This design was run with a modified .lib file in place of the original IHP SG13G2 PDK's. Gate delays, capacitances and power were changed (see the excerpt below), so these are not the results of the original IHP SG13G2. The PDK's .lef, .gds and wire RC files are unchanged.

===== src/rtl/csr_priv_fwd_unit_pkg.sv =====
// -----------------------------------------------------------------------------
// csr_priv_fwd_unit_pkg
// Shared definitions for the CSR privilege / mstatus forwarding unit:
//   - CSR addresses for mstatus and sstatus
//   - mstatus bit positions touched by MRET/SRET
//   - SSTATUS_MASK (RV32 sstatus view of mstatus; bits above 31 are never
//     masked, so the same constant serves XLEN=64)
//   - privilege encodings
//   - forwarding FSM state type
// Optional feature macro used by importers: CSR_FWD_MPRV_EN
// -----------------------------------------------------------------------------
package csr_priv_fwd_unit_pkg;

    localparam logic [11:0] CSR_MSTATUS = 12'h300;
    localparam logic [11:0] CSR_SSTATUS = 12'h100;

    localparam int SIE_BIT  = 1;
    localparam int MIE_BIT  = 3;
    localparam int SPIE_BIT = 5;
    localparam int MPIE_BIT = 7;
    localparam int SPP_BIT  = 8;
    localparam int MPP_LO   = 11;
    localparam int MPP_HI   = 12;
    localparam int MPRV_BIT = 17;

    // SIE, SPIE, UBE, SPP, VS, FS, XS, SUM, MXR, SD
    localparam logic [31:0] SSTATUS_MASK = 32'h800D_E762;

    localparam logic [1:0] PRIV_U = 2'b00;
    localparam logic [1:0] PRIV_S = 2'b01;
    localparam logic [1:0] PRIV_M = 2'b11;

    typedef enum logic [1:0] {
        IDLE     = 2'd0,
        ARM_MRET = 2'd1,
        ARM_SRET = 2'd2
    } fwd_state_t;

endpackage


===== src/rtl/csr_priv_fwd_unit_xret_status_calc.sv =====
// -----------------------------------------------------------------------------
// xret_status_calc
// Purely combinational: computes the mstatus value an MRET or SRET will leave
// behind, so a CSR read in the same cycle as the xRET sees the new value.
// Ports:
//   mstatus      in  [XLEN]  architectural mstatus before the xRET
//   is_sret      in  1       0 = MRET, 1 = SRET
//   mstatus_post out [XLEN]  mstatus after the xRET
// Macro CSR_FWD_MPRV_EN: when defined, MPRV is cleared as on a real xRET
// (MRET only when leaving to a privilege below M); otherwise MPRV is untouched.
// -----------------------------------------------------------------------------
module xret_status_calc
    import csr_priv_fwd_unit_pkg::*;
#(
    parameter int XLEN = 32
) (
    input  logic [XLEN-1:0] mstatus,
    input  logic            is_sret,
    output logic [XLEN-1:0] mstatus_post
);

    always_comb begin
        mstatus_post = mstatus;
        if (!is_sret) begin
            mstatus_post[MIE_BIT]       = mstatus[MPIE_BIT];
            mstatus_post[MPIE_BIT]      = 1'b1;
            mstatus_post[MPP_HI:MPP_LO] = PRIV_U;
`ifdef CSR_FWD_MPRV_EN
            if (mstatus[MPP_HI:MPP_LO] != PRIV_M) begin
                mstatus_post[MPRV_BIT] = 1'b0;
            end
`endif
        end else begin
            mstatus_post[SIE_BIT]  = mstatus[SPIE_BIT];
            mstatus_post[SPIE_BIT] = 1'b1;
            mstatus_post[SPP_BIT]  = 1'b0;
`ifdef CSR_FWD_MPRV_EN
            // SRET always returns below M, so MPRV always drops
            mstatus_post[MPRV_BIT] = 1'b0;
`endif
        end
    end

endmodule


===== src/rtl/csr_priv_fwd_unit.sv =====
// -----------------------------------------------------------------------------
// csr_priv_fwd_unit
// Tracks the current privilege level and forwards mstatus/sstatus to a CSR
// read in EX that races with an MRET/SRET in MEM.
//   - Same cycle: the read gets mstatus_in as modified by the xRET.
//   - Later (FSM armed): the CSR file is already updated, so the read gets
//     mstatus_in unmodified. The arm expires after HOLD_CYCLES cycles
//     (0 = never expires) with a one-cycle fwd_timeout pulse.
// Ports:
//   clk, reset (async, active-high)
//   trap_flush, trap_target_priv[1:0], mret_flush, sret_flush : commit events
//   mstatus_in[XLEN]                        : architectural mstatus
//   exmem_is_mret, exmem_is_sret, exmem_valid : xRET in MEM
//   idex_csr_rd, idex_valid, idex_csr_addr[11:0] : CSR read in EX
//   exception, ex_csr_rdata[XLEN]          : exception flag, raw read data
//   current_priv[1:0], effective_priv[1:0], ex_csr_rdata_fwd[XLEN],
//   fwd_armed, fwd_timeout
// Parameters: XLEN (32/64), HOLD_CYCLES, HAS_SMODE
// Macro CSR_FWD_MPRV_EN: clear MPRV in forwarded post-xRET values.
// -----------------------------------------------------------------------------
module csr_priv_fwd_unit
    import csr_priv_fwd_unit_pkg::*;
#(
    parameter int XLEN        = 32,
    parameter int HOLD_CYCLES = 4,
    parameter int HAS_SMODE   = 1
) (
    input  logic            clk,
    input  logic            reset,
    input  logic            trap_flush,
    input  logic [1:0]      trap_target_priv,
    input  logic            mret_flush,
    input  logic            sret_flush,
    input  logic [XLEN-1:0] mstatus_in,
    input  logic            exmem_is_mret,
    input  logic            exmem_is_sret,
    input  logic            exmem_valid,
    input  logic            idex_csr_rd,
    input  logic            idex_valid,
    input  logic [11:0]     idex_csr_addr,
    input  logic            exception,
    input  logic [XLEN-1:0] ex_csr_rdata,
    output logic [1:0]      current_priv,
    output logic [1:0]      effective_priv,
    output logic [XLEN-1:0] ex_csr_rdata_fwd,
    output logic            fwd_armed,
    output logic            fwd_timeout
);

    localparam int              CNT_W     = (HOLD_CYCLES < 1) ? 1 : $clog2(HOLD_CYCLES + 1);
    localparam logic [CNT_W-1:0] HOLD_LOAD = CNT_W'(HOLD_CYCLES);
    localparam logic            SMODE_EN  = (HAS_SMODE != 0);
    // Low word follows the sstatus view, upper word passes through untouched
    localparam logic [XLEN-1:0] SSTATUS_MASK_X = ~XLEN'(~SSTATUS_MASK);

    logic [1:0]       priv_reg, priv_next;
    fwd_state_t       state_reg, state_next;
    logic [CNT_W-1:0] cnt_reg, cnt_next;
    logic             timeout_reg, timeout_next;

    logic             sret_seen;
    logic             xret_mem;
    logic             status_rd;
    logic             consume;
    logic [1:0]       xret_target;
    logic [XLEN-1:0]  mstatus_post;
    logic [XLEN-1:0]  fwd_val;
    logic             use_fwd;

    assign sret_seen = exmem_is_sret & SMODE_EN;
    assign xret_mem  = (exmem_is_mret | sret_seen) & exmem_valid & ~exception;
    assign status_rd = idex_csr_rd & idex_valid &
                       ((idex_csr_addr == CSR_MSTATUS) | (idex_csr_addr == CSR_SSTATUS));
    assign consume   = status_rd & ~exception;

    // MRET takes precedence when both flags are raised
    assign xret_target = exmem_is_mret ? mstatus_in[MPP_HI:MPP_LO]
                                       : {1'b0, mstatus_in[SPP_BIT]};

    xret_status_calc #(
        .XLEN(XLEN)
    ) u_xret_calc (
        .mstatus      (mstatus_in),
        .is_sret      (~exmem_is_mret),
        .mstatus_post (mstatus_post)
    );

    // ---------------- privilege register ----------------
    always_comb begin
        priv_next = priv_reg;
        if (trap_flush) begin
            priv_next = trap_target_priv;
            // Without S-mode a trap aimed at S lands in M
            if (!SMODE_EN && (trap_target_priv == PRIV_S)) begin
                priv_next = PRIV_M;
            end
        end else if (mret_flush) begin
            priv_next = mstatus_in[MPP_HI:MPP_LO];
        end else if (sret_flush && SMODE_EN) begin
            priv_next = {1'b0, mstatus_in[SPP_BIT]};
        end
    end

    always_ff @(posedge clk or posedge reset) begin
        if (reset) begin
            priv_reg <= PRIV_M;
        end else begin
            priv_reg <= priv_next;
        end
    end

    // ---------------- forwarding FSM ----------------
    always_ff @(posedge clk or posedge reset) begin
        if (reset) begin
            state_reg   <= IDLE;
            cnt_reg     <= '0;
            timeout_reg <= 1'b0;
        end else begin
            state_reg   <= state_next;
            cnt_reg     <= cnt_next;
            timeout_reg <= timeout_next;
        end
    end

    always_comb begin
        state_next   = state_reg;
        cnt_next     = cnt_reg;
        timeout_next = 1'b0;
        case (state_reg)
            IDLE: begin
                // A consumer in the same cycle already got the post-xRET
                // value, so nothing is left to arm for.
                if (!trap_flush && !consume && xret_mem) begin
                    state_next = exmem_is_mret ? ARM_MRET : ARM_SRET;
                    cnt_next   = HOLD_LOAD;
                end
            end
            ARM_MRET, ARM_SRET: begin
                if (trap_flush || consume) begin
                    state_next = IDLE;
                    cnt_next   = '0;
                end else if (xret_mem) begin
                    state_next = exmem_is_mret ? ARM_MRET : ARM_SRET;
                    cnt_next   = HOLD_LOAD;
                end else if (HOLD_CYCLES > 0) begin
                    if (cnt_reg == CNT_W'(1)) begin
                        state_next   = IDLE;
                        cnt_next     = '0;
                        timeout_next = 1'b1;
                    end else begin
                        cnt_next = cnt_reg - CNT_W'(1);
                    end
                end
            end
            default: begin
                state_next = IDLE;
                cnt_next   = '0;
            end
        endcase
    end

    // ---------------- read-data forwarding ----------------
    always_comb begin
        use_fwd = 1'b0;
        fwd_val = ex_csr_rdata;
        if (status_rd && xret_mem) begin
            use_fwd = 1'b1;
            fwd_val = mstatus_post;
        end else if (status_rd && (state_reg != IDLE)) begin
            use_fwd = 1'b1;
            fwd_val = mstatus_in;
        end
        if (use_fwd && (idex_csr_addr == CSR_SSTATUS)) begin
            fwd_val = fwd_val & SSTATUS_MASK_X;
        end
    end

    assign ex_csr_rdata_fwd = fwd_val;
    assign current_priv     = priv_reg;
    assign effective_priv   = xret_mem ? xret_target : priv_reg;
    assign fwd_armed        = (state_reg != IDLE);
    assign fwd_timeout      = timeout_reg;

endmodule

===== config.mk =====
export PLATFORM = ihp-sg13g2
export DESIGN_NAME = csr_priv_fwd_unit
export DESIGN_NICKNAME = d
export VERILOG_FILES = /design/src/rtl/csr_priv_fwd_unit_pkg.sv /design/src/rtl/csr_priv_fwd_unit_xret_status_calc.sv /design/src/rtl/csr_priv_fwd_unit.sv
export SDC_FILE = /design/constraint.sdc
export NUM_CORES = 1
export LEC_CHECK = 0
export BUFFER_PORTS_ARGS = -buffer_cell sg13g2_buf_2
export CORE_MARGIN = 35
export CORE_UTILIZATION = 35
export CTS_CLUSTER_DIAMETER = 200
export DETAILED_ROUTE_END_ITERATION = 10
export HOLD_SLACK_MARGIN = 0.1
export LIB_FILES = /design/modified/sg13g2_stdcell_typ_1p20V_25C.lib
export PLACE_DENSITY = 0.78
export SYNTH_ARGS = -nofsm -noshare
export SYNTH_HDL_FRONTEND = slang
export SYNTH_SLANG_ARGS = --single-unit

===== constraint.sdc =====
create_clock -name clk -period 2.02 [get_ports clk]
set_input_delay 0 -clock clk [delete_from_list [all_inputs] [get_ports clk]]
set_output_delay 0 -clock clk [all_outputs]
set_load 0.005 [all_outputs]

===== ihp-sg13g2_excerpts/config.mk =====
# Some lines of ihp-sg13g2/config.mk
# The design's config.mk overrides what is set with ?=.
export DONT_USE_CELLS += \
sg13g2_lgcp_1 \
sg13g2_sighold \
sg13g2_slgcp_1 \
sg13g2_dfrbp_2
export CORE_MARGIN ?= 17.5
export PLACE_DENSITY ?= 0.65
export MIN_ROUTING_LAYER    ?= Metal2
export MAX_ROUTING_LAYER    ?= Metal5

===== ihp-sg13g2_excerpts/tech.lef =====
# Some lines of ihp-sg13g2/lef/sg13g2_tech.lef
LAYER Metal2
  TYPE ROUTING ;
  DIRECTION VERTICAL ;
  PITCH 0.48 ;
  WIDTH 0.20 ;
END Metal2
LAYER Metal3
  TYPE ROUTING ;
  DIRECTION HORIZONTAL ;
  PITCH 0.42 ;
  WIDTH 0.20 ;
END Metal3
LAYER Metal4
  TYPE ROUTING ;
  DIRECTION VERTICAL ;
  PITCH 0.48 ;
  WIDTH 0.20 ;
END Metal4
LAYER Metal5
  TYPE ROUTING ;
  DIRECTION HORIZONTAL ;
  PITCH 0.42 ;
  WIDTH 0.20 ;
END Metal5
# Some lines of ihp-sg13g2/lef/sg13g2_stdcell.lef
SITE CoreSite
  CLASS CORE ;
  SIZE 0.48 BY 3.78 ;
END CoreSite

===== ihp-sg13g2_excerpts/setRC.tcl =====
# Some lines of ihp-sg13g2/setRC.tcl
# kohm/um and pF/um, for estimates until the routed wires are extracted.
set_layer_rc -layer Metal2 -resistance 2.53519E-03 -capacitance 1.69121E-04
set_layer_rc -layer Metal3 -resistance 1.54329E-03 -capacitance 1.82832E-04
set_layer_rc -layer Metal4 -resistance 6.31424E-04 -capacitance 1.66454E-04
set_layer_rc -layer Metal5 -resistance 6.84051E-04 -capacitance 8.57431E-05
set_wire_rc -signal -resistance 2.07259E-03 -capacitance 1.73072E-04
set_wire_rc -clock -resistance 2.48603E-03 -capacitance 1.44812E-04

===== ihp-sg13g2_excerpts/modified/cells.lib =====
/* Modified .lib (not the original IHP SG13G2 values) */
/* Excerpt of the modified library that the flow read. It holds, for a selection of cell families,
   the type with the most instances after synthesis (run 1). It also covers part of the worst setup
   path after layout (run 1). Delay tables are given for some arcs of that path, cut to the rows and
   columns near its slews and loads. Of an arc's conditions, only those that set its delay on the
   path are kept. Further tables are examples, with their first few index points only. Everything
   else is left out. */
/* /design/modified/sg13g2_stdcell_typ_1p20V_25C.lib (modified) */
library (sg13g2_stdcell_typ_1p20V_25C) {
  delay_model : table_lookup;
  capacitive_load_unit (1,pf);
  leakage_power_unit : "1pW";
  time_unit : "1ns";
  voltage_unit : "1V";
  input_threshold_pct_fall : 50;
  input_threshold_pct_rise : 50;
  nom_voltage : 1.2;
  output_threshold_pct_fall : 50;
  output_threshold_pct_rise : 50;
  slew_lower_threshold_pct_fall : 20;
  slew_lower_threshold_pct_rise : 20;
  slew_upper_threshold_pct_fall : 80;
  slew_upper_threshold_pct_rise : 80;
  power_lut_template (POWER_7x7ds1) {
    variable_1 : input_transition_time;
    variable_2 : total_output_net_capacitance;
  }
  lu_table_template (TIMING_DELAY_7x7ds1) {
    variable_1 : input_net_transition;
    variable_2 : total_output_net_capacitance;
  }
  power_lut_template (passive_POWER_7x1ds1) {
    variable_1 : input_transition_time;
  }
  cell (sg13g2_a21oi_1) {
    area : 9.072;
    cell_leakage_power : 192.321;
    pin (Y) {
      direction : "output";
      function : "!((A1*A2)+B1)";
      max_capacitance : 0.3;
      timing () {
        related_pin : "A1";
        timing_sense : negative_unate;
        timing_type : combinational;
        cell_rise (TIMING_DELAY_7x7ds1) {
          index_1 ("0.0186, 0.0966, 0.174");
          index_2 ("0.001, 0.0234");
          values ( \
            "0.0811546, 0.309156", \
            "0.125681, 0.36531", \
            "0.150054, 0.412522" \
          );
        }
      }
    }
    pin (A1) {
      direction : "input";
      capacitance : 0.00424963;
    }
    pin (A2) {
      direction : "input";
      capacitance : 0.00429978;
    }
    pin (B1) {
      direction : "input";
      capacitance : 0.00405839;
    }
  }
  cell (sg13g2_and2_1) {
    area : 9.072;
    cell_leakage_power : 239.441;
    pin (X) {
      direction : "output";
      function : "(A*B)";
      max_capacitance : 0.3;
      timing () {
        related_pin : "A";
        timing_sense : positive_unate;
        timing_type : combinational;
        cell_rise (TIMING_DELAY_7x7ds1) {
          index_1 ("0.0186, 0.0966, 0.174");
          index_2 ("0.001, 0.0234, 0.039");
          values ( \
            "0.0881757, 0.179659, 0.237784", \
            "0.130988, 0.223766, 0.28179", \
            "0.159083, 0.252959, 0.311284" \
          );
        }
      }
    }
    pin (A) {
      direction : "input";
      capacitance : 0.00353416;
    }
    pin (B) {
      direction : "input";
      capacitance : 0.00352521;
    }
  }
  cell (sg13g2_buf_2) {
    area : 9.072;
    pin (X) {
      direction : "output";
      function : "A";
      max_capacitance : 0.6;
      timing () {
        related_pin : "A";
        timing_sense : positive_unate;
        timing_type : combinational;
        cell_rise (TIMING_DELAY_7x7ds1) {
          index_1 ("0.0186, 0.0966");
          index_2 ("0.001, 0.0468");
          values ( \
            "0.103726, 0.233474", \
            "0.172991, 0.304738" \
          );
        }
      }
    }
    pin (A) {
      direction : "input";
      capacitance : 0.00301215;
    }
  }
  cell (sg13g2_buf_4) {
    area : 14.5152;
    cell_leakage_power : 495.91;
    pin (X) {
      direction : "output";
      function : "A";
      max_capacitance : 1.2;
    }
    pin (A) {
      direction : "input";
      capacitance : 0.00425747;
    }
  }
  cell (sg13g2_dfrbpq_1) {
    area : 48.9888;
    cell_leakage_power : 500.306;
    pin (Q) {
      direction : "output";
      function : "IQ";
      max_capacitance : 0.3;
    }
    pin (CLK) {
      direction : "input";
      capacitance : 0.00304665;
      internal_power () {
        rise_power (passive_POWER_7x1ds1) {
          index_1 ("0.0186, 0.0966");
          values ( \
            "0.00706995, 0.00682272" \
          );
        }
      }
    }
    pin (D) {
      direction : "input";
      capacitance : 0.00156158;
    }
    pin (RESET_B) {
      direction : "input";
      capacitance : 0.00559533;
    }
    ff (IQ,IQN) {
      clear : "RESET_B'";
      clocked_on : "CLK";
      next_state : "D";
    }
  }
  cell (sg13g2_dfrbpq_2) {
    area : 50.8032;
    pin (Q) {
      direction : "output";
      function : "IQ";
      max_capacitance : 0.6;
      timing () {
        related_pin : "CLK";
        timing_sense : non_unate;
        timing_type : rising_edge;
        cell_rise (TIMING_DELAY_7x7ds1) {
          index_1 ("0.0186, 0.0966");
          index_2 ("0.001, 0.0468");
          values ( \
            "0.262942, 0.375615", \
            "0.321894, 0.434552" \
          );
        }
      }
    }
    pin (CLK) {
      direction : "input";
      capacitance : 0.00305697;
    }
    pin (D) {
      direction : "input";
      capacitance : 0.00156561;
    }
    pin (RESET_B) {
      direction : "input";
      capacitance : 0.00564379;
    }
    ff (IQ,IQN) {
      clear : "RESET_B'";
      clocked_on : "CLK";
      next_state : "D";
    }
  }
  cell (sg13g2_inv_1) {
    area : 5.4432;
    cell_leakage_power : 57.9629;
    pin (Y) {
      direction : "output";
      function : "!(A)";
      max_capacitance : 0.3;
      timing () {
        related_pin : "A";
        timing_sense : negative_unate;
        timing_type : combinational;
        cell_rise (TIMING_DELAY_7x7ds1) {
          index_1 ("0.0186, 0.0966");
          index_2 ("0.001, 0.0234");
          values ( \
            "0.0242663, 0.100178", \
            "0.0470034, 0.150307" \
          );
        }
      }
    }
    pin (A) {
      direction : "input";
      capacitance : 0.00355564;
    }
  }
  cell (sg13g2_mux2_1) {
    area : 18.144;
    cell_leakage_power : 248.802;
    pin (X) {
      direction : "output";
      function : "(!S*A0)+(S*A1)";
      max_capacitance : 0.3;
      timing () {
        related_pin : "S";
        timing_sense : negative_unate;
        timing_type : combinational;
        when : "(A0 * !A1)";
        cell_rise (TIMING_DELAY_7x7ds1) {
          index_1 ("0.0186, 0.0966, 0.174");
          index_2 ("0.001, 0.0234");
          values ( \
            "0.17681, 0.28275", \
            "0.22776, 0.33386", \
            "0.259447, 0.365506" \
          );
        }
      }
    }
    pin (A0) {
      direction : "input";
      capacitance : 0.00319763;
    }
    pin (A1) {
      direction : "input";
      capacitance : 0.0033173;
    }
    pin (S) {
      direction : "input";
      capacitance : 0.00580786;
    }
  }
  cell (sg13g2_nand2_1) {
    area : 7.2576;
    cell_leakage_power : 86.1203;
    pin (Y) {
      direction : "output";
      function : "!(A*B)";
      max_capacitance : 0.3;
      internal_power () {
        related_pin : "B";
        rise_power (POWER_7x7ds1) {
          index_1 ("0.0186, 0.0966");
          index_2 ("0.001, 0.0234, 0.039");
          values ( \
            "0.00120843, 0.00129983, 0.00128454", \
            "0.00111393, 0.0012155, 0.00121872" \
          );
        }
      }
    }
    pin (A) {
      direction : "input";
      capacitance : 0.00398258;
    }
    pin (B) {
      direction : "input";
      capacitance : 0.00410981;
    }
  }
  cell (sg13g2_nand4_1) {
    area : 10.8864;
    pin (Y) {
      direction : "output";
      function : "!(A*B*C*D)";
      max_capacitance : 0.3;
      timing () {
        related_pin : "B";
        timing_sense : negative_unate;
        timing_type : combinational;
        cell_fall (TIMING_DELAY_7x7ds1) {
          index_1 ("0.0966, 0.174, 0.3294");
          index_2 ("0.001, 0.0234, 0.039");
          values ( \
            "0.182556, 0.528703, 0.759819", \
            "0.217208, 0.585799, 0.818614", \
            "0.267276, 0.689637, 0.93217" \
          );
        }
      }
    }
    pin (A) {
      direction : "input";
      capacitance : 0.00396202;
    }
    pin (B) {
      direction : "input";
      capacitance : 0.00415427;
    }
    pin (C) {
      direction : "input";
      capacitance : 0.00418012;
    }
    pin (D) {
      direction : "input";
      capacitance : 0.00413909;
    }
  }
  cell (sg13g2_nor2_1) {
    area : 7.2576;
    cell_leakage_power : 99.5082;
    pin (Y) {
      direction : "output";
      function : "!(A+B)";
      max_capacitance : 0.3;
    }
    pin (A) {
      direction : "input";
      capacitance : 0.00328393;
    }
    pin (B) {
      direction : "input";
      capacitance : 0.00315258;
    }
  }
  cell (sg13g2_nor2_2) {
    area : 10.8864;
    pin (Y) {
      direction : "output";
      function : "!(A+B)";
      max_capacitance : 0.3;
      timing () {
        related_pin : "A";
        timing_sense : negative_unate;
        timing_type : combinational;
        cell_fall (TIMING_DELAY_7x7ds1) {
          index_1 ("0.0186, 0.0966");
          index_2 ("0.001, 0.0234");
          values ( \
            "0.0430335, 0.0924868", \
            "0.0889796, 0.167378" \
          );
        }
      }
    }
    pin (A) {
      direction : "input";
      capacitance : 0.00626759;
    }
    pin (B) {
      direction : "input";
      capacitance : 0.00605267;
    }
  }
  cell (sg13g2_o21ai_1) {
    area : 9.072;
    cell_leakage_power : 179.829;
    pin (Y) {
      direction : "output";
      function : "!((A1+A2)*B1)";
      max_capacitance : 0.3;
      timing () {
        related_pin : "B1";
        timing_sense : negative_unate;
        timing_type : combinational;
        when : "(!A1 * A2)";
        cell_rise (TIMING_DELAY_7x7ds1) {
          index_1 ("0.0186, 0.0966");
          index_2 ("0.001, 0.0234");
          values ( \
            "0.0317157, 0.125674", \
            "0.0604903, 0.17818" \
          );
        }
      }
      internal_power () {
        related_pin : "B1";
        rise_power (POWER_7x7ds1) {
          index_1 ("0.0186, 0.0966");
          index_2 ("0.001, 0.0234, 0.039");
          values ( \
            "0.00101842, 0.00132726, 0.00132267", \
            "0.000926194, 0.00118532, 0.00120876" \
          );
        }
      }
    }
    pin (A1) {
      direction : "input";
      capacitance : 0.0032704;
    }
    pin (A2) {
      direction : "input";
      capacitance : 0.00324038;
    }
    pin (B1) {
      direction : "input";
      capacitance : 0.00311334;
    }
  }
  cell (sg13g2_or4_1) {
    area : 14.5152;
    cell_leakage_power : 198.574;
    pin (X) {
      direction : "output";
      function : "(A+B+C+D)";
      max_capacitance : 0.3;
      timing () {
        related_pin : "A";
        timing_sense : positive_unate;
        timing_type : combinational;
        cell_rise (TIMING_DELAY_7x7ds1) {
          index_1 ("0.0186, 0.0966");
          index_2 ("0.001, 0.0234");
          values ( \
            "0.070252, 0.142679", \
            "0.115055, 0.187323" \
          );
        }
      }
    }
    pin (A) {
      direction : "input";
      capacitance : 0.00323481;
    }
    pin (B) {
      direction : "input";
      capacitance : 0.00312144;
    }
    pin (C) {
      direction : "input";
      capacitance : 0.00308049;
    }
    pin (D) {
      direction : "input";
      capacitance : 0.00297786;
    }
  }
  cell (sg13g2_xnor2_1) {
    area : 14.5152;
    cell_leakage_power : 257.092;
    pin (Y) {
      direction : "output";
      function : "!(A^B)";
      max_capacitance : 0.3;
      timing () {
        related_pin : "A";
        timing_sense : non_unate;
        timing_type : combinational;
        cell_rise (TIMING_DELAY_7x7ds1) {
          index_1 ("0.0186, 0.0966");
          index_2 ("0.001, 0.0234");
          values ( \
            "0.0756106, 0.259117", \
            "0.113894, 0.30383" \
          );
        }
      }
    }
    pin (A) {
      direction : "input";
      capacitance : 0.00663371;
    }
    pin (B) {
      direction : "input";
      capacitance : 0.00600421;
    }
  }
}

The following results are with the modified .lib, not the original.
# [Cells and area after synthesis (run 1), for the excerpt's cell types]
[synth_cells_by_type] lib_cell="nand2_1" count=51 area_um2=370.1
[synth_cells_by_type] lib_cell="o21ai_1" count=33 area_um2=299.4
[synth_cells_by_type] lib_cell="nor2_1" count=12 area_um2=87.1
[synth_cells_by_type] lib_cell="inv_1" count=12 area_um2=65.3
[synth_cells_by_type] lib_cell="mux2_1" count=11 area_um2=199.6
[synth_cells_by_type] lib_cell="dfrbpq_1" count=8 area_um2=391.9
[synth_cells_by_type] lib_cell="a21oi_1" count=6 area_um2=54.4
[synth_cells_by_type] lib_cell="buf_4" count=3 area_um2=43.5
[synth_cells_by_type] lib_cell="or4_1" count=2 area_um2=29.0
[synth_cells_by_type] lib_cell="and2_1" count=2 area_um2=18.1
[synth_cells_by_type] lib_cell="buf_2" count=2 area_um2=18.1
[synth_cells_by_type] lib_cell="xnor2_1" count=1 area_um2=14.5
[synth_cells_by_type] lib_cell="nand4_1" count=1 area_um2=10.9
[synth_cells_by_type] lib_cell="types not in the excerpt (12)" count=37 area_um2=380.8
[synth_cells_by_type] lib_cell="all cells" count=181 area_um2=1983.0

# [Slew, load and delay along the final worst setup path (run 1)]
# Extracted parasitics: loads include the wires, and delays are computed at the effective capacitance, not at the whole load.
[layout_path_start] path_type="flip-flop to output port" launch_clock_arrival_ns=0.3256
[layout_path_arcs] lib_cell="dfrbpq_2" pins="CLK to Q" edges="rise to rise" input_wire_delay_ns=0.0000 input_transition_ns=0.0671 load_cap_pF=0.0157 arc_delay_ns=0.3357 out_arrival_ns=0.6613
[layout_path_arcs] lib_cell="nor2_2" pins="A to Y" edges="rise to fall" input_wire_delay_ns=0.0004 input_transition_ns=0.0706 load_cap_pF=0.0073 arc_delay_ns=0.0930 out_arrival_ns=0.7546
[layout_path_arcs] lib_cell="o21ai_1" pins="B1 to Y" edges="fall to rise" input_wire_delay_ns=0.0001 input_transition_ns=0.0577 load_cap_pF=0.0105 arc_delay_ns=0.0908 out_arrival_ns=0.8455
[layout_path_arcs] lib_cell="nand4_1" pins="B to Y" edges="rise to fall" input_wire_delay_ns=0.0001 input_transition_ns=0.1759 load_cap_pF=0.0093 arc_delay_ns=0.3546 out_arrival_ns=1.2002
[layout_path_arcs] lib_cell="buf_2" pins="A to X" edges="fall to fall" input_wire_delay_ns=0.0001 input_transition_ns=0.3192 load_cap_pF=0.0420 arc_delay_ns=0.3965 out_arrival_ns=1.5968
[layout_path_arcs] lib_cell="buf_8" pins="A to X" edges="fall to fall" input_wire_delay_ns=0.0005 input_transition_ns=0.1548 load_cap_pF=0.0319 arc_delay_ns=0.2407 out_arrival_ns=1.8380
[layout_path_arcs] lib_cell="mux2_1" pins="S to X" edges="fall to rise" input_wire_delay_ns=0.0002 input_transition_ns=0.0590 load_cap_pF=0.0077 arc_delay_ns=0.2347 out_arrival_ns=2.0729
[layout_path_arcs] lib_cell="buf_2" pins="A to X" edges="rise to rise" input_wire_delay_ns=0.0001 input_transition_ns=0.0732 load_cap_pF=0.0143 arc_delay_ns=0.1902 out_arrival_ns=2.2633
[layout_path_end] t_arrival_ns=2.2636 t_required_ns=2.0200 path_slack_ns=-0.2436

The following results are with the modified .lib, not the original.
==> results.md, run 1 <==
- Pin count of the biggest net entering global routing: 9
- Worst rel slew slack: 0.7813
- # Taps: 0
- Pwr/cell area: 115.6 nW/um^2
- R2R depth: 4
- CTS root buf: buf_4
- Placer congestion estimate: 0.6124
- Top_reg_cell synth: dfrbpq_1
- Chip width: 145.3 um
- Post-synth cell types: 25
- CTS tree: built
- Max Slew Vio Count: 0
- DR WL/cell: 30.08 um
- Slew at the pin closest to its max-slew limit: 0.5483 ns
- H-tree levels: 1
- Pre-antenna DRT Iters: 4
- Total Die Area: 21100 um^2
- Period minus WS final: 2.264 ns
- HP Start: exmem_is_sret
- Area Growth Syn to Fin: 79.69%
- Crit Path Max Fanout: 5
- Critical Path RT: 2.02 ns
- Layout Utilization: 0.6626
- Register bit total from synthesis: 8
- Worst hold path depth: 3
- Final Net Count: 423
- CP arrival: 2.26 ns
- PortBufs: 126
- N_diodes: 0
- Cell area after synthesis: 1983 um^2
- Worst hold slack: 0.1983 ns
- GRT Metal4 Usage: 0
- DR vias: 1731
- First-pass GRT wire length: 13390 um
- Sequential share of the synthesized area: 0.1976
- RSZ-0062 raised after global routing: yes
- Failing checks: setup timing
- CP Capture Type: output port
- Final Cycle Share: 1.121
- F_max: 441.8 MHz
- Initial drt markers: 92
- # Max-Cap Violations: 0
- CP Launch Type: flip-flop
- Worst-skew pair later-pin latency: 0.33 ns
- Sink Count: 8
- HPWL after DPL: 8946 um
- Mapped Cells: 181
- CTS Buf Count: 3
- Top cells by count, synth: nand2_1 (51), o21ai_1 (33), inv_1 (12), nor2_1 (12), mux2_1 (11)
- R2R Path End: current_priv[1]$_DFFE_PP1P_
- Core area: 5378 um^2
- Cell taking the most area after synthesis: dfrbpq_1
- Min-Delay Path Class: primary input to flip-flop
- FF-to-FF setup slack: 0.20 ns
- Min-Delay Endpoint: state_reg[1]$_DFFE_PP0P_
- Die Height: 145.3 um
- RR Startpoint: current_priv[1]$_DFFE_PP1P_
- GRT Metal3 Usage: 0.1006
- I/O pin total: 127
- Top Usage Layer GRT: Metal2
- Vias in the first global route: 1694
- Synth top area cells: dfrbpq_1 (20%), nand2_1 (19%), o21ai_1 (15%)
- Share of layout cells above drive strength 1: 0.4940
- Std cell rows: 19
- Cell with the most instances after synthesis: nand2_1
- Fin. Hold Viols: 0
- GRT Util Overall: 0.05938
- Max reg flops: 3
- Initial Utilization: 0.3688
- Top cell type's share of synthesized area: 0.1976
- Maximum vdd ir drop: 0.8172 mV
- Max-fanout violation count: 0
- Clk_skew: 0.002616 ns
- GR Util Metal2: 0.1410
- CP Class: flip-flop to output port
- Leakage: 171.3 nW
- Grt total ovfl: 0
- Syn_area_per_cell: 10.96 um^2
- YS warnings: 1
- Routed Antenna Nets: 0
- DRC: 0
- Outcome: finished with violations
- Worst-path clk slew: 0.07 ns
- Syn_nets: 270
- Final setup violation count: 32
- Initial antenna violation count: 0
- Setup slack after layout: -0.2436 ns
- Clock buffer depth: 2
- Final wirelength: 9986 um
- Vias per cell: 5.214
worst max path at each step:
stage | depth (start not counted) | end | slack (ns) | start
6_report | 7 | ex_csr_rdata_fwd[14] | -0.24 | state_reg[1]$_DFFE_PP0P_
5_1_grt | 7 | ex_csr_rdata_fwd[13] | -0.43 | state_reg[1]$_DFFE_PP0P_
4_1_cts | 7 | ex_csr_rdata_fwd[6] | -0.28 | state_reg[1]$_DFFE_PP0P_
3_5_place_dp | 8 | ex_csr_rdata_fwd[6] | -0.05 | idex_csr_addr[0]
3_3_place_gp | 10 | ex_csr_rdata_fwd[25] | -0.02 | idex_csr_addr[0]
2_1_floorplan | 7 | ex_csr_rdata_fwd[28] | 0.05 | state_reg[1]$_DFFE_PP0P_
cell type report:
class	count	area, um^2
Fill cell	311	1814
Timing Repair Buffer	155	1544
Inverter	12	65.32
Multi-Input combinational cell	154	1517
Sequential cell	8	393.7
Clock buffer	3	43.55
worst max-delay path, stage by stage, from the launching register on:
cell and delay, ns:
dfrbpq_2 0.34, nor2_2 0.09, o21ai_1 0.09, nand4_1 0.35, buf_2 0.40, buf_8 0.24, mux2_1 0.23, buf_2 0.19
metrics by stage:
stage / cell area (um^2) / setup WS, ns / std cells / setup TNS, ns / power, mW
3_3_place_gp: 3257 / -0.01923 / 323 / -0.06125 / 0.3323
6_report: 3563 / -0.2436 / 332 / -6.113 / 0.4118
4_1_cts: 3544 / -0.2752 / 331 / -7.008 / 0.4129
2_1_floorplan: 1983 / 0.04666 / 181 / 0 / 0.2428
5_1_grt: 3563 / -0.4323 / 332 / -12.44 / 0.4417
3_5_place_dp: 3257 / -0.04712 / 323 / -0.3126 / 0.3373
cells by family after synthesis:
family / share of synthesized area
compound gates: 0.2250
flops: 0.1976
xor+xnor: 0.007320
buf+inv: 0.07137
simple gates: 0.3980
mux: 0.1007
report_power, final:
| group | internal, mW | switching [mW] |
|---|---|---|
| clock | 0.0308 | 0.0350 |
| sequential | 0.154 | 0.0168 |
| combinational | 0.0744 | 0.101 |
| total | 0.259 | 0.153 |
layer usage:
layer   routed length, um  vias to the layer above
Metal1                  -                      934
Metal5                  0                        -
Metal4                207                        0
Metal3               4576                       25
Metal2               5203                      772
cells in the final DEF, fill, tap and decap left out, drive strengths merged:
master and n:
or3 1, nor2b 1, nor4 6, nand2 51, and2 2, mux2 11
a21oi 6, dfrbpq 8, and3 1, nand2b 8, nor2 12, dlygate4sd3 4
or2 1, a22oi 5, or4 2, buf 154, xnor2 1, a21o 3
o21ai 33, nand3 6, nor3 3, nand4 1, inv 12
what timing repair did:
| action | in CTS | in global routing |
|---|---|---|
| pin swaps | 20 | 0 |
| hold buffers | 4 | 0 |
| setup endpoints to repair | 32 | 32 |
| hold endpoints to repair | 2 | 0 |
| setup buffers | 1 | 1 |
| gates resized for setup | 34 | 2 |
Power figures use the tool's default switching activity.
==> run 2: changes to the inputs <==
--- a/config.mk
+++ b/config.mk
@@ -7,12 +7,14 @@
 export LEC_CHECK = 0
 export BUFFER_PORTS_ARGS = -buffer_cell sg13g2_buf_2
 export CORE_MARGIN = 35
-export CORE_UTILIZATION = 35
+export CORE_UTILIZATION = 40
 export CTS_CLUSTER_DIAMETER = 200
 export DETAILED_ROUTE_END_ITERATION = 10
 export HOLD_SLACK_MARGIN = 0.1
 export LIB_FILES = /design/modified/sg13g2_stdcell_typ_1p20V_25C.lib
-export PLACE_DENSITY = 0.78
+export PLACE_DENSITY = 0.79
+export SKIP_CTS_REPAIR_TIMING = 1
 export SYNTH_ARGS = -nofsm -noshare
 export SYNTH_HDL_FRONTEND = slang
+export SYNTH_HIERARCHICAL = 1
 export SYNTH_SLANG_ARGS = --single-unit
The following results are with the modified .lib, not the original.
==> run 2 against run 1 <==
Compared with the run above:
- the run still ends with setup timing unresolved
- sequential cell count stayed put
- fmax is 4.1% lower
- global-route usage is 0.35 points higher
- via count is 36% higher
- area after synthesis is 34% higher
- sequential share of layout area is 2.5 points lower
- non-clock buffer count is 32 higher
- die area is 8.9% higher
- worst hold slack worse by 0.063 ns
- wire length is 25% higher
- setup slack worse by 0.096 ns
- largest power group unchanged
==> results.md, run 2 <==
- Outcome: finished with violations
- Failing checks: setup timing
- Initial Utilization: 0.4340
- Worst hold slack: 0.1351 ns
- Non-Filler Instances: 392
- GRT Util Overall: 0.06291
- Setup WS pre-CTS: -0.4487 ns
- FF-to-FF setup slack: 0.27 ns
- I/O pin total: 127
- CP Class: flip-flop to output port
- Final Cycle Share: 1.168
- Final Net Count: 483
- GR Util Metal2: 0.1466
- HPWL after DPL: 10470 um
- R2R depth: 5
- CP startpoint: state_reg[0]$_DFFE_PP0P_
- DRC: 0
- CTS Buf Count: 3
- Worst setup path end: ex_csr_rdata_fwd[29]
- Share of layout cells above drive strength 1: 0.4923
- YS warnings: 4
- N_diodes: 0
- Clock buffer depth: 2
- Crit Path Max Fanout: 7
- Post-route cell area: 4569 um^2
- CP Launch Type: flip-flop
- Clk_skew: 0.004747 ns
- Pre-antenna DRT Iters: 4
- Initial drt markers: 162
- Max reg flops: 3
- Leakage: 184.5 nW
- Std cell rows: 20
- Area Growth Syn to Fin: 71.64%
- CP arrival: 2.36 ns
- Max-fanout violation count: 0
- Maximum vdd ir drop: 0.7987 mV
- Sequential share of the synthesized area: 0.1473
- Cell taking the most area after synthesis: dfrbpq_1
- Cell area after synthesis: 2662 um^2
- Min-Delay Path Class: primary input to flip-flop
- Multi-input logic area: 2003 um^2
- Inst Count DP: 381
- CTS tree: built
- Register bit total from synthesis: 8
- Routed Antenna Nets: 0
- H-tree levels: 1
- RSZ-0062 raised after global routing: yes
- Die Height: 151.6 um
- Top Usage Layer GRT: Metal2
- Register area: 391.9 um^2
- Syn_area_per_cell: 10.78 um^2
- Vias in the first global route: 2137
- Cell with the most instances after synthesis: nor3_1
- Final setup violation count: 24
- Core area: 6133 um^2
- GRT Metal3 Usage: 0.1087
- Synth top area cells: dfrbpq_1 (15%), a22oi_1 (14%), nor3_1 (14%)
- Crit-path slowest cell: dfrbpq_1
- Chip width: 151.6 um
- PortBufs: 126
- First-pass GRT wire length: 16180 um
- Top_reg_cell synth: dfrbpq_1
- Top cell type's share of synthesized area: 0.1473
- Post-synth cell types: 28
- Pin count of the biggest net entering global routing: 9
- Worst-path clk slew: 0.07 ns
- Syn_nets: 336
- GRT Metal4 Usage: 0
- Vias per cell: 5.997
- Commonest non-fill, non-tap cell in the layout: buf_2
- R2R Path End: current_priv[0]$_DFFE_PP1P_
- Worst rel slew slack: 0.8274
- RR Startpoint: current_priv[0]$_DFFE_PP1P_
- DR vias: 2351
- Pwr/cell area: 110.0 nW/um^2
- CP Capture Type: output port
- Most frequent cells in the layout: buf_2 (136), o21ai_1 (37), a22oi_1 (35)
- Setup slack after layout: -0.3399 ns
- # Max-Cap Violations: 0
- CTS root buf: buf_4
- Placed cell areas: 3990 um^2
- Placer congestion estimate: 0.6025
- Worst-skew pair later-pin latency: 0.33 ns
- Slew at the pin closest to its max-slew limit: 0.4329 ns
- Total Die Area: 22980 um^2
- Mapped Cells: 247
- Top cells by count, synth: nor3_1 (41), buf_1 (37), o21ai_1 (37)
- DR WL/cell: 31.80 um
- Final wirelength: 12470 um
- Period minus WS final: 2.360 ns
- Max Slew Vio Count: 0
- Fin. Hold Viols: 0
- Layout Utilization: 0.7450
- Pwr Total: 0.5026 mW
- Sink Count: 8
- # Taps: 0
- CP peak stage delay: 0.32 ns
- Critical Path RT: 2.02 ns
- Grt total ovfl: 0
- Final TNS setup: -4.480 ns
- F_max: 423.7 MHz
- Fillers: 296
- CP cell instances: nor2_2 -> inv_2 -> nand4_1 -> or2_1 -> buf_4 -> a22oi_1 -> nor3_2 -> buf_2
- Initial antenna violation count: 0
run 2: metal layers:
layer	routed length, um	vias up	part of all wire
Metal1	-	1193	-
Metal2	6354	1077	0.51
Metal3	5751	81	0.46
Metal4	360	0	0.029
Metal5	0	-	0
run 2: layout make-up:
cell class                      instances  share of cell area
Timing Repair Buffer                  187              0.4563
Multi-Input combinational cell        186              0.4384
Sequential cell                         8             0.08578
Inverter                                8            0.009929
Clock buffer                            3            0.009531
run 2: cell families (layout without fill, tap and decap cells):
family                 count (synthesis)  in the layout  share of synthesized area
AND/OR/NAND/NOR                       88             88                     0.3049
flip-flops                             8              8                     0.1473
XOR/XNOR                               1              1                   0.005456
multiplexers                           2              2                    0.01364
buffers and inverters                 53            198                     0.1541
AO/OA/AOI/OAI                         95             95                     0.3746
run 2: worst min path at each step:
stage / cells after the start / slack, ns / start / to
2_1_floorplan: 2 / 0.09 / ex_csr_rdata[10] / ex_csr_rdata_fwd[10]
3_3_place_gp: 2 / 0.22 / trap_target_priv[1] / current_priv[1]$_DFFE_PP1P_
3_5_place_dp: 2 / 0.23 / trap_target_priv[1] / current_priv[1]$_DFFE_PP1P_
4_1_cts: 2 / -0.13 / trap_target_priv[1] / current_priv[1]$_DFFE_PP1P_
5_1_grt: 3 / 0.12 / trap_flush / state_reg[1]$_DFFE_PP0P_
6_report: 3 / 0.14 / trap_flush / state_reg[1]$_DFFE_PP0P_
run 2: where the power goes:
group          switching [mW]  internal [mW]  total (mW)
Sequential             0.0237          0.158       0.182
Clock                  0.0356         0.0308      0.0665
Combinational           0.149          0.105       0.254
Total                   0.208          0.294       0.503
run 2: critical path: cells and delay by family, from the launching register on:
family	cells	cell delay, ns
AOI/OAI and AO/OA	1	0.25
buffers and inverters	3	0.68
DFF	1	0.32
and+or+nand+nor	4	0.77
==> run 3: changes to the inputs <==
--- a/config.mk
+++ b/config.mk
@@ -6,6 +6,7 @@
 export NUM_CORES = 1
 export LEC_CHECK = 0
 export BUFFER_PORTS_ARGS = -buffer_cell sg13g2_buf_2
+export CORE_ASPECT_RATIO = 1.5
 export CORE_MARGIN = 35
 export CORE_UTILIZATION = 40
 export CTS_CLUSTER_DIAMETER = 200
The following results are with the modified .lib, not the original.
==> run 3 against run 2 <==
Compared with the run above:
- worst hold slack better by 0.062 ns
- the run still ends with setup timing unresolved
- global-route usage increased by 0.15 points
- via count increased by 2.0%
- register-to-register slack hardly changed
==> results.md, run 3 (synthesized netlist as in run 2, its figures left out) <==
- Inst Count DP: 377
- Pin count of the biggest net entering global routing: 9
- Slew at the pin closest to its max-slew limit: 0.3833 ns
- Core area: 6260 um^2
- Critical Path RT: 2.02 ns
- Chip width: 136.6 um
- Vias per cell: 6.089
- Maximum vdd ir drop: 0.5246 mV
- Most frequent cells in the layout: buf_2 (136), o21ai_1 (37), a22oi_1 (35)
- Total Die Area: 23210 um^2
- DR vias: 2399
- Worst-skew pair later-pin latency: 0.33 ns
- Fin. Hold Viols: 0
- Routed Antenna Nets: 0
- N_diodes: 0
- Final wirelength: 12580 um
- CP Class: primary input to output port
- R2R depth: 5
- Grt total ovfl: 0
- Commonest non-fill, non-tap cell in the layout: buf_2
- Share of layout cells above drive strength 1: 0.5025
- Initial antenna violation count: 0
- Final Cycle Share: 1.127
- Crit Path Max Fanout: 6
- CTS Buf Count: 3
- Period minus WS final: 2.277 ns
- Sink Count: 8
- PortBufs: 126
- Vias in the first global route: 2071
- Pwr/cell area: 111.3 nW/um^2
- Leakage: 183.8 nW
- Clk_skew: 0.001329 ns
- Clock buffer depth: 2
- CTS root buf: buf_4
- Max Slew Vio Count: 0
- GRT Util Overall: 0.06442
- Min-Delay Path Class: primary input to flip-flop
- Initial Utilization: 0.4252
- CP Capture Type: output port
- CP arrival: 2.28 ns
- H-tree levels: 1
- Worst rel slew slack: 0.8472
- Die Height: 169.9 um
- Non-Filler Instances: 394
- Outcome: finished with violations
- Setup slack after layout: -0.2569 ns
- Worst hold path depth: 4
- Area Growth Syn to Fin: 70.42%
- Final Net Count: 485
- DRC: 0
- I/O pin total: 127
- # Taps: 0
- RSZ-0062 raised after global routing: yes
- Placer congestion estimate: 0.5589
- F_max: 439.2 MHz
- CP Launch Type: primary input
- Pre-antenna DRT Iters: 4
- # Max-Cap Violations: 0
- Max reg flops: 3
- Final TNS setup: -4.058 ns
- Std cell rows: 25
- Pwr Total: 0.5049 mW
- DR WL/cell: 31.93 um
- Final setup violation count: 28
- Fillers: 343
- HPWL after DPL: 10390 um
- Max-fanout violation count: 0
- First-pass GRT wire length: 15910 um
- Failing checks: setup timing
- Worst-path clk slew: 0.07 ns
- CTS tree: built
- Initial drt markers: 257
-- run 3: metal layers --
metal,GRT usage,wire [um],vias to the layer above
Metal5,0,0,-
Metal4,0.0003880,622,0
Metal3,0.08571,4651,118
Metal2,0.1808,7305,1096
Metal1,-,-,1185
-- run 3: worst max-delay path, stage by stage --
cell     delay, ns
buf_16        0.10
nor4_2        0.28
nand4_1       0.27
buf_2         0.30
or2_2         0.22
buf_1         0.30
nor3_1        0.38
nor3_2        0.20
buf_2         0.23
-- run 3: where the power goes --
part / internal (mW) / switching (mW)
sequential: 0.159 / 0.0243
combinational: 0.107 / 0.145
clock: 0.0309 / 0.0392
total: 0.296 / 0.209
-- run 3: final cells by class --
cell class / count / area [um^2] / area share
Sequential cell: 8 / 395.5 / 0.08720
Timing Repair Buffer: 189 / 2014 / 0.4440
Multi-Input combinational cell: 186 / 2034 / 0.4484
Inverter: 8 / 48.99 / 0.01080
Clock buffer: 3 / 43.55 / 0.009600
-- run 3: path summary, 6_finish.rpt --
kind / start / to / slack (ns)
min in group asynchronous: reset / state_reg[1]$_DFFE_PP0P_ / 0.29
setup / recovery: idex_csr_addr[7] / ex_csr_rdata_fwd[11] / -0.26
max in group asynchronous: reset / cnt_reg[0]$_DFFE_PP0P_ / 1.69
setup reg to reg: state_reg[0]$_DFFE_PP0P_ / cnt_reg[1]$_DFFE_PP0P_ / 0.26
hold reg to reg: cnt_reg[2]$_DFFE_PP0P_ / cnt_reg[2]$_DFFE_PP0P_ / 0.57
hold / removal: exmem_is_sret / state_reg[1]$_DFFE_PP0P_ / 0.20
-- run 3: through the flow --
stage / hold slack, ns / utilization / area [um^2] / worst slack, ns
6_report: 0.1971 / 0.7246 / 4536 / -0.2569
3_5_place_dp: 0.2248 / 0.6272 / 3926 / -0.4169
4_1_cts: -0.1398 / 0.6342 / 3970 / -0.4233
2_1_floorplan: 0.09451 / - / 2665 / 0.01910
3_3_place_gp: 0.2282 / 0.6272 / 3926 / -0.3161
5_1_grt: 0.1893 / 0.7246 / 4536 / -0.3620
